<file path="config.mk">
export PLATFORM = asap7
export DESIGN_NAME = shift_pipe_flat
export DESIGN_NICKNAME = d
export VERILOG_FILES = /design/src/rtl/shift_pipe_if.sv /design/src/rtl/shift_pipe.sv /design/src/flat_wrapper.sv
export SDC_FILE = /design/constraint.sdc
export NUM_CORES = 1
export LEC_CHECK = 0
export BUFFER_PORTS_ARGS = -buffer_cell BUFx2_ASAP7_75t_R
export CAP_MARGIN = 0
export CORE_MARGIN = 1
export CORE_UTILIZATION = 45
export CORNER = TC
export CTS_CLUSTER_DIAMETER = 30
export CTS_CLUSTER_SIZE = 30
export DETAILED_ROUTE_END_ITERATION = 8
export PLACE_DENSITY = 0.74
export SLEW_MARGIN = 20
export SYNTH_ARGS = -nofsm -noshare
export SYNTH_HDL_FRONTEND = slang
export SYNTH_SLANG_ARGS = --single-unit
</file>
<file path="constraint.sdc">
# times in ps, capacitances in fF
create_clock -name clk -period 440 [get_ports clk]
set_input_delay 44 -clock clk [delete_from_list [all_inputs] [get_ports clk]]
set_output_delay 44 -clock clk [all_outputs]
set_load 2 [all_outputs]
</file>
<file path="src/rtl/shift_pipe_if.sv">
// Issue-side and writeback-side valid/ready bundle for the shift/rotate execute unit.
// master = issue/writeback side, slave = the unit itself.
interface shift_pipe_if;
    logic        in_valid;
    logic        in_ready;
    logic [2:0]  in_op;
    logic [15:0] in_data;
    logic [3:0]  in_cnt;
    logic [2:0]  in_tag;
    logic        out_valid;
    logic        out_ready;
    logic [15:0] out_data;
    logic [2:0]  out_tag;
    logic        out_zero;
    logic        out_err;

    modport master (
        output in_valid, in_op, in_data, in_cnt, in_tag, out_ready,
        input  in_ready, out_valid, out_data, out_tag, out_zero, out_err
    );

    modport slave (
        input  in_valid, in_op, in_data, in_cnt, in_tag, out_ready,
        output in_ready, out_valid, out_data, out_tag, out_zero, out_err
    );
endinterface

</file>
<file path="src/rtl/shift_pipe.sv">
// Two-stage 16-bit shift/rotate unit: every op is a left rotate by an effective count plus a fill mask.
// Latency 2 edges, one op per cycle; in_ready falls only when both stages are full and out_ready is low.
module shift_pipe (
    input  logic         clk,
    input  logic         rst_n,
    input  logic         flush,
    shift_pipe_if.slave  bus
);
    localparam logic [2:0] OP_ROL = 3'b000;
    localparam logic [2:0] OP_SLL = 3'b001;
    localparam logic [2:0] OP_ROR = 3'b010;
    localparam logic [2:0] OP_SRL = 3'b011;
    localparam logic [2:0] OP_SRA = 3'b100;

    logic        s1_v_q, s1_v_d;
    logic [2:0]  op_q;
    logic [15:0] data_q;
    logic [3:0]  cnt_q;
    logic [2:0]  tag_q;

    logic        s2_v_q, s2_v_d;
    logic [15:0] res_q, res_d;
    logic [2:0]  otag_q;
    logic        zero_q, zero_d;
    logic        err_q, err_d;

    logic        s1_adv, s2_adv;
    logic [3:0]  eff;
    logic [15:0] r1, r2, r4, r8;
    logic [15:0] lmask, rmask;

    assign s2_adv = !s2_v_q || bus.out_ready;
    assign s1_adv = !s1_v_q || s2_adv;

    // Right shifts become left rotates by the 4-bit two's complement of the count.
    always_comb begin
        eff = (op_q == OP_ROR || op_q == OP_SRL || op_q == OP_SRA) ? (4'd0 - cnt_q) : cnt_q;
        r1  = eff[0] ? {data_q[14:0], data_q[15]}  : data_q;
        r2  = eff[1] ? {r1[13:0], r1[15:14]}        : r1;
        r4  = eff[2] ? {r2[11:0], r2[15:12]}        : r2;
        r8  = eff[3] ? {r4[7:0],  r4[15:8]}         : r4;
        lmask = 16'hFFFF << cnt_q;
        rmask = 16'hFFFF >> cnt_q;
        err_d = 1'b0;
        case (op_q)
            OP_ROL, OP_ROR: res_d = r8;
            OP_SLL:         res_d = r8 & lmask;
            OP_SRL:         res_d = r8 & rmask;
            OP_SRA:         res_d = (r8 & rmask) | (data_q[15] ? ~rmask : 16'h0000);
            default: begin
                res_d = data_q;
                err_d = 1'b1;
            end
        endcase
        zero_d = (res_d == 16'h0000);
    end

    // Flush kills both valid bits and wins over any concurrent input transfer.
    always_comb begin
        s1_v_d = s1_adv ? bus.in_valid : s1_v_q;
        s2_v_d = s2_adv ? s1_v_q : s2_v_q;
        if (flush) begin
            s1_v_d = 1'b0;
            s2_v_d = 1'b0;
        end
    end

    always_ff @(posedge clk or negedge rst_n) begin
        if (!rst_n) begin
            s1_v_q <= 1'b0;
            op_q   <= 3'd0;
            data_q <= 16'h0000;
            cnt_q  <= 4'd0;
            tag_q  <= 3'd0;
            s2_v_q <= 1'b0;
            res_q  <= 16'h0000;
            otag_q <= 3'd0;
            zero_q <= 1'b0;
            err_q  <= 1'b0;
        end else begin
            s1_v_q <= s1_v_d;
            s2_v_q <= s2_v_d;
            if (s1_adv) begin
                op_q   <= bus.in_op;
                data_q <= bus.in_data;
                cnt_q  <= bus.in_cnt;
                tag_q  <= bus.in_tag;
            end
            if (s2_adv && s1_v_q) begin
                res_q  <= res_d;
                otag_q <= tag_q;
                zero_q <= zero_d;
                err_q  <= err_d;
            end
        end
    end

    assign bus.in_ready  = s1_adv;
    assign bus.out_valid = s2_v_q;
    assign bus.out_data  = res_q;
    assign bus.out_tag   = otag_q;
    assign bus.out_zero  = zero_q;
    assign bus.out_err   = err_q;
endmodule
</file>
<file path="src/flat_wrapper.sv">
// flat-port wrapper written by rule: the top's interface ports become plain ports
module shift_pipe_flat 
  (clk, rst_n, flush, bus_in_valid, bus_in_op, bus_in_data, bus_in_cnt, bus_in_tag, bus_out_ready, bus_in_ready, bus_out_valid, bus_out_data, bus_out_tag, bus_out_zero, bus_out_err);
  shift_pipe_if bus_i ();
  input  logic clk;
  input  logic rst_n;
  input  logic flush;
  input wire logic [$bits(bus_i.in_valid)-1:0] bus_in_valid;
  input wire logic [$bits(bus_i.in_op)-1:0] bus_in_op;
  input wire logic [$bits(bus_i.in_data)-1:0] bus_in_data;
  input wire logic [$bits(bus_i.in_cnt)-1:0] bus_in_cnt;
  input wire logic [$bits(bus_i.in_tag)-1:0] bus_in_tag;
  input wire logic [$bits(bus_i.out_ready)-1:0] bus_out_ready;
  output wire logic [$bits(bus_i.in_ready)-1:0] bus_in_ready;
  output wire logic [$bits(bus_i.out_valid)-1:0] bus_out_valid;
  output wire logic [$bits(bus_i.out_data)-1:0] bus_out_data;
  output wire logic [$bits(bus_i.out_tag)-1:0] bus_out_tag;
  output wire logic [$bits(bus_i.out_zero)-1:0] bus_out_zero;
  output wire logic [$bits(bus_i.out_err)-1:0] bus_out_err;
  assign bus_i.in_valid = bus_in_valid;
  assign bus_i.in_op = bus_in_op;
  assign bus_i.in_data = bus_in_data;
  assign bus_i.in_cnt = bus_in_cnt;
  assign bus_i.in_tag = bus_in_tag;
  assign bus_i.out_ready = bus_out_ready;
  assign bus_in_ready = bus_i.in_ready;
  assign bus_out_valid = bus_i.out_valid;
  assign bus_out_data = bus_i.out_data;
  assign bus_out_tag = bus_i.out_tag;
  assign bus_out_zero = bus_i.out_zero;
  assign bus_out_err = bus_i.out_err;
  shift_pipe u_core (.clk(clk), .rst_n(rst_n), .flush(flush), .bus(bus_i));
endmodule
</file>
## Word-level counts from Yosys, hierarchy flattened

Cells that the tools add are included.

| storage, ports and cells | value |
|---|---|
| register bits after elaboration | 49 |
| bits in latches | 0 |
| memory bits (writable) | 0 |
| ROM bits | 0 |
| input bits | 31 |
| output and inout bits | 23 |
| memories kept | 0 |

| cells by class | value |
|---|---|
| add/sub/neg operators | 1 |
| multiply operators | 0 |
| divide/modulo/power cells | 0 |
| order comparisons | 0 |
| eq/ne operators | 4 |
| shift-type cells | 2 |
| muxes and demuxes | 12 |
| bitwise gates (word level) | 4 |
| reduce and logical (&&, ||, !) cells | 13 |

Operators with widths:

| operator | count |
|---|---|
| 16-bit two-way mux | 5 |
| 16-bit case mux with 4 select lines | 1 |
| 16-bit AND | 2 |
| 16-bit zero test | 1 |
| 16-bit NOT | 1 |
| 16-bit OR | 1 |
| 16-bit by 4-bit << shifter with 16-bit output (first input constant) | 1 |
| 16-bit by 4-bit >> shifter with 16-bit output (first input constant) | 1 |
| 3-bit by 2-bit == test with 1-bit output (second input constant) | 2 |
| 1-bit two-way mux | 5 |
| 5-bit OR reduction | 1 |
| 1-bit logical OR | 4 |
| 4-bit two-way mux | 1 |
| 2-bit nonzero test | 2 |
| 1-bit by 4-bit subtractor with 4-bit output (first input constant) | 1 |
| 3-bit by 1-bit == test with 1-bit output (second input constant) | 1 |
| 3-bit == test (second input constant) | 1 |
| 3-bit zero test | 1 |
| 1-bit zero test | 2 |
| 2-bit OR reduction | 1 |
| 1-bit logical AND | 1 |

## Depth between registers and ports, before layout

| logic depth | value |
|---|---|
| depth after elaboration | 12 |
| mapped depth | 11 |
| depth with buffers taken out | 9 |

## Worst setup path before layout

OpenSTA, ideal clock, no wires.

| path | value |
|---|---|
| path type | flip-flop to flip-flop |
| start | reg u_core.op_q[2] |
| end | reg u_core.zero_q (netlist: u_core.bus.out_zero) |
| arrival time | 397.4 ps |
| required time | 421.1 ps |
| path slack | 23.7 ps |
| stages on the path, launching flop included | 12 |
| clock period less this slack | 416.3 ps |
| path through | DFFASRHQNx1 -> BUFx6f -> NAND2x1 -> AO31x2 -> AND4x1 -> BUFx4f -> AO33x2 -> OR2x2 -> AO21x1 -> AND5x1 -> AND5x1 -> AO22x2 |

| between the ends | value |
|---|---|
| cells in the longest elaborated chain, start to end | 12 |

RTL lines:

| element | RTL line | RTL |
|---|---|---|
| from (decl) | shift_pipe.sv:16 | `logic [2:0] op_q;` |
| from (signal assigned) | shift_pipe.sv:84 | `op_q <= bus.in_op;` |
| 3-bit by 2-bit == test with 1-bit output | shift_pipe.sv:37, shift_pipe.sv:45 |  |
| 1-bit logical OR (2 in a row) | shift_pipe.sv:37 | `eff = (op_q == OP_ROR \|\| op_q == OP_SRL \|\| op_q == OP_SRA) ? (4'd0 - cnt_q) : cnt_q;` |
| 4-bit two-way mux | shift_pipe.sv:37 |  |
| 16-bit two-way mux | shift_pipe.sv:38 | `r1 = eff[0] ? {data_q[14:0], data_q[15]} : data_q;` |
| 16-bit two-way mux | shift_pipe.sv:39 | `r2 = eff[1] ? {r1[13:0], r1[15:14]} : r1;` |
| 16-bit two-way mux | shift_pipe.sv:40 | `r4 = eff[2] ? {r2[11:0], r2[15:12]} : r2;` |
| 16-bit two-way mux | shift_pipe.sv:41 | `r8 = eff[3] ? {r4[7:0], r4[15:8]} : r4;` |
| 16-bit AND | shift_pipe.sv:48, shift_pipe.sv:49 |  |
| 16-bit OR | shift_pipe.sv:49 | `OP_SRA: res_d = (r8 & rmask) \| (data_q[15] ? ~rmask : 16'h0000);` |
| 16-bit case mux with 4 select lines * | shift_pipe.sv:45 | `case (op_q)` |
| 16-bit zero test * | shift_pipe.sv:55 | `zero_d = (res_d == 16'h0000);` |
| to (signal assigned) | shift_pipe.sv:92 | `zero_q <= zero_d;` |
| to (decl) | shift_pipe.sv:24 | `logic zero_q, zero_d;` |

Every way passes the cells marked *; elsewhere a longest branch is shown, timed or not.
A chain may end at the register's enable or synchronous reset.

## Final worst setup path

| path | value |
|---|---|
| start | reg u_core.op_q[1] |
| end | reg u_core.zero_q (netlist: u_core.bus.out_zero) |

Same word-level chain as after synthesis.

==> run summary <==
Setup repair after global routing could not meet its margin everywhere. Final core utilization: 0.545. The category of the worst setup path launch point is a flop. The count of warnings emitted by yosys was 1; the max-slew violation count was 0. The H-tree depth is 2, and the placed wire-length estimate is 1110 um. During placement, the flow inserted port buffers numbering 53. The die covers 181 um2. Measured along the x axis, the die boundary spans 13.4 um. In this run the worst hold path is classified as input port to flop.

Data on the critical path is required at its endpoint by 485 ps. Of all nets on the critical path, the largest fanout is 7. The signal on the critical path passes through AOI21x1 -> OR4x2 -> AOI22x1 -> BUFx3 -> AO33x2 -> OR2x2 -> AO21x1 -> AND5x1 -> AND5x1 -> AO22x2. The number of antenna diodes in the final layout is 0. Broken down by cell family, the worst path's largest delay share belongs to simple AND/OR/NAND/NOR gates. In the final layout, the multi-input gates occupy 35.6 um2.

In the final routing, the length of wire on M2 measures 487 um. The final reports fail on setup timing. The run gives 5 as the iteration count of the initial detailed-routing pass.

Data arrival time of the critical path: 485 ps. The share of the cycle needed by the critical path after routing is 1.00, and the weighted congestion at the end of routability-driven global placement is 0.695. Sequential share of power: 0.330. The total standard cell area after synthesis is 58.9 um2, and the largest buffer count on any clock path is 2.

Summed over all layers, the routed wires come to 1480 um. The clock latency at the later pin of the worst-skew pair was 62 ps; the wire length on M3 was 675 um. For the static power due to leakage, the log shows 49.1 nW. Net count reported at finish: 627. The minimum clock period was 440 ps; the gate count after technology mapping was 465. The average instance in the mapped netlist occupies 0.127 um2.

The total area inside the core boundary comes to 129 um2. Detailed routing inserted a total of 5277 vias. The kind of end point of the critical path is a flop. Worst path setup slack after routing: -0.0138 ps.

The switching power share of the total is 0.384. From synthesis to final layout, the design area changed by 19.5%. The flow ran to the end, but the final reports show violations. The ratio of total power to cell area was 5980 nW/um2. The final number of hold-violating endpoints was 0; the initial core utilization was 0.456. The detail route stage leaves a number of antenna-violating nets equal to 0. The maximum achievable frequency was 2270 MHz.

For the overall global routing resource usage, the log shows 0.0991. The leading cell type in the layout, fill and taps excluded is BUFx2_ASAP7_75t_R. The share of final-layout standard cells stronger than drive strength 1 works out to 0.409. The run gives 0 as the max-cap violation count.

For the register area, the log shows 18.6 um2. The most numerous cell type found on the critical path is AND5x1_ASAP7_75t_R. For this run, design rule violations remaining after detail routing come to 0. Between clock sinks in the finished design, the worst skew comes to 4.22 ps. The run gives 298 as the initial DRC count. After synthesis the netlist holds a flip-flop and latch count of 49.

Relative contribution of the clock network to total power: 0.190. The clock transition at the register clock pins on the worst setup and hold paths after CTS is 31 ps. TritonCTS built the clock tree. Prevailing post-synth register cell: DFFASRHQNx1_ASAP7_75t_R.

The logs give 40 for the distinct cell type count of the synthesized netlist and 54 for the number of top-level design ports. The average wire per cell in the routed design came out at 2.17 um. The logs give 42 for the placement row count and 4576 for the via count of the first global-routing pass.

On the critical path, the stage with the largest delay is an instance of DFFASRHQNx1_ASAP7_75t_R. The classification of the worst setup path is flop to flop. The detail-routed via count per cell was 7.75. The portion of total power attributed to combinational logic was 0.480. The total overflow left after global routing is 0. Number of fillers in the final layout: 644. In the layout the commonest cells are BUFx2_ASAP7_75t_R (82), AO21x1_ASAP7_75t_R (74), DFFASRHQNx1_ASAP7_75t_R (49), TIEHIx1_ASAP7_75t_R (49), INVx1_ASAP7_75t_R (36). The worst slew margin relative to its limit is 0.322, and the overall die height is 13.4 um. CTS placed an instance of BUFx4_ASAP7_75t_R at the clock tree root.

The first global-routing pass estimated 2290 um of wire. For the final setup violation count, the log shows 1. The async set-reset flop share out of synthesis was 1.00; the overall power consumption was 0.421 mW. Actual slew at the worst max-slew pin: 217 ps.

Across the VDD grid, the largest voltage drop is 0.00182 V. The number of buffers and inverters on the critical path is 1, and the number of clock sinks seen by CTS is 49. For the net switching power, the log shows 0.161 mW. The number of clock buffers added by TritonCTS is 5. The part of the Yosys area used for sequential elements was 0.315.

The M4 wirelength from detailed routing is 223 um, and the largest net degree at the start of global routing is 50. The internal power of the cells totals 0.259 mW. The largest single stage delay on the critical path is 91 ps.
power by group through the flow:
| stage | Sequential [mW] | Combinational, mW | Clock, mW |
|---|---|---|---|
| 6_report | 0.139 | 0.202 | 0.0800 |
| 3_5_place_dp | 0.143 | 0.188 | 0 |
| 2_1_floorplan | 0.139 | 0.155 | 0 |
| 3_3_place_gp | 0.143 | 0.187 | 0 |
| 5_1_grt | 0.140 | 0.209 | 0.0855 |
| 4_1_cts | 0.139 | 0.193 | 0.0813 |
what timing repair did:
action	4_1_cts	5_1_grt
gates cloned	0	3
endpoints found under the hold margin	26	1
setup buffers	1	9
setup endpoints to repair	1	1
resized for setup	0	6
hold buffers	27	1
pin swaps	0	14
worst reg2reg max path, delay by kind of cell (launching register included):
kind,cells,stage delay [ps]
AND/OR/NAND/NOR,4,159
buffers and inverters,1,32
flip-flops,1,91
AO/OA/AOI/OAI,5,143
sequential cells by signal (all words and copies together) (netlist names), 3 cells and up:
signal,cells
u_core.bus.out_data,16
u_core.bus.out_tag,3
u_core.tag_q,3
u_core.data_q,16
u_core.cnt_q,4
u_core.op_q,3
cell type report:
class                   instances  area share
inverters                      37      0.0232
repair buffers                112       0.126
multi-input cells             342       0.506
clock inverters                 2     0.00559
clock buffers                   6      0.0102
tie cells                      49      0.0305
flip-flops and latches         49       0.264
well taps                      84      0.0348
stage by stage:
stage / setup WS, ps / cells / TNS [ps] / hold WS (ps) / area [um2]
2_1_floorplan: 23.7 / 513 / 0 / 22.8 / 61.0
3_3_place_gp: 5.18 / 632 / 0 / 57.4 / 65.8
5_1_grt: -6.90 / 681 / -6.90 / 11.7 / 70.4
4_1_cts: 0.202 / 668 / 0 / 0.742 / 68.9
3_5_place_dp: 2.57 / 632 / 0 / 58.2 / 65.8
6_report: -0.0138 / 681 / -0.0138 / 13.9 / 70.4
cell usage after synthesis (all sizes together) (2+ instances only):
cell type | number | share of area
AO21 | 76 | 0.11
DFFASRHQN | 49 | 0.32
BUF | 38 | 0.059
INV | 37 | 0.028
NOR2 | 35 | 0.052
OA21 | 34 | 0.059
AND2 | 32 | 0.048
NAND2 | 26 | 0.039
OR3 | 25 | 0.037
AO33 | 18 | 0.045
AND3 | 11 | 0.017
AOI21 | 9 | 0.018
AO221 | 8 | 0.020
OA211 | 8 | 0.016
OR2 | 8 | 0.012
OAI21 | 7 | 0.014
AOI211 | 5 | 0.015
OA33 | 5 | 0.012
AO32 | 4 | 0.0079
OAI22 | 4 | 0.0099
AND4 | 3 | 0.0052
AND5 | 3 | 0.0059
AOI22 | 3 | 0.0074
OA222 | 3 | 0.0089
OR4 | 3 | 0.0054
AO22 | 2 | 0.0050
AO31 | 2 | 0.0079
AOI221 | 2 | 0.0069
OA22 | 2 | 0.0050
final timing paths:
check	startpoint	endpoint	slack, ps	depth (start not counted)
worst max-delay path	u_core.op_q[1]$_DFFE_PN0P_	u_core.bus.out_zero$_DFFE_PN0P_	-0.01	10
worst min-delay path	bus_in_cnt[1]	u_core.cnt_q[1]$_DFFE_PN0P_	14	3
worst max register to register	u_core.op_q[1]$_DFFE_PN0P_	u_core.bus.out_zero$_DFFE_PN0P_	-0.01	10
worst min register to register	u_core.bus.out_data[0]$_DFFE_PN0P_	u_core.bus.out_data[0]$_DFFE_PN0P_	58	1
max in group asynchronous	rst_n	u_core.bus.out_data[4]$_DFFE_PN0P_	376	1
min in group asynchronous	rst_n	u_core.tag_q[2]$_DFFE_PN0P_	18	1
kinds of logic (layout without fill, tap and decap cells):
| kind of cell | after synthesis | after routing | synth area share |
|---|---|---|---|
| and+or+nand+nor | 147 | 148 | 0.223 |
| buffers and inverters | 75 | 157 | 0.0869 |
| other | 1 | 49 | 0.000743 |
| DFF | 49 | 49 | 0.315 |
| AOI/OAI and AO/OA | 193 | 194 | 0.374 |
routing by layer:
layer  global-route usage  vias to the layer above  share of wire
M7                      0                        -              0
M6                      0                        0        0.00068
M5                 0.0360                        4          0.062
M4                 0.0320                      118           0.15
M3                  0.185                      575           0.46
M2                  0.234                     2661           0.33
M1                      -                     1919              -
Power figures use the tool's default switching activity.
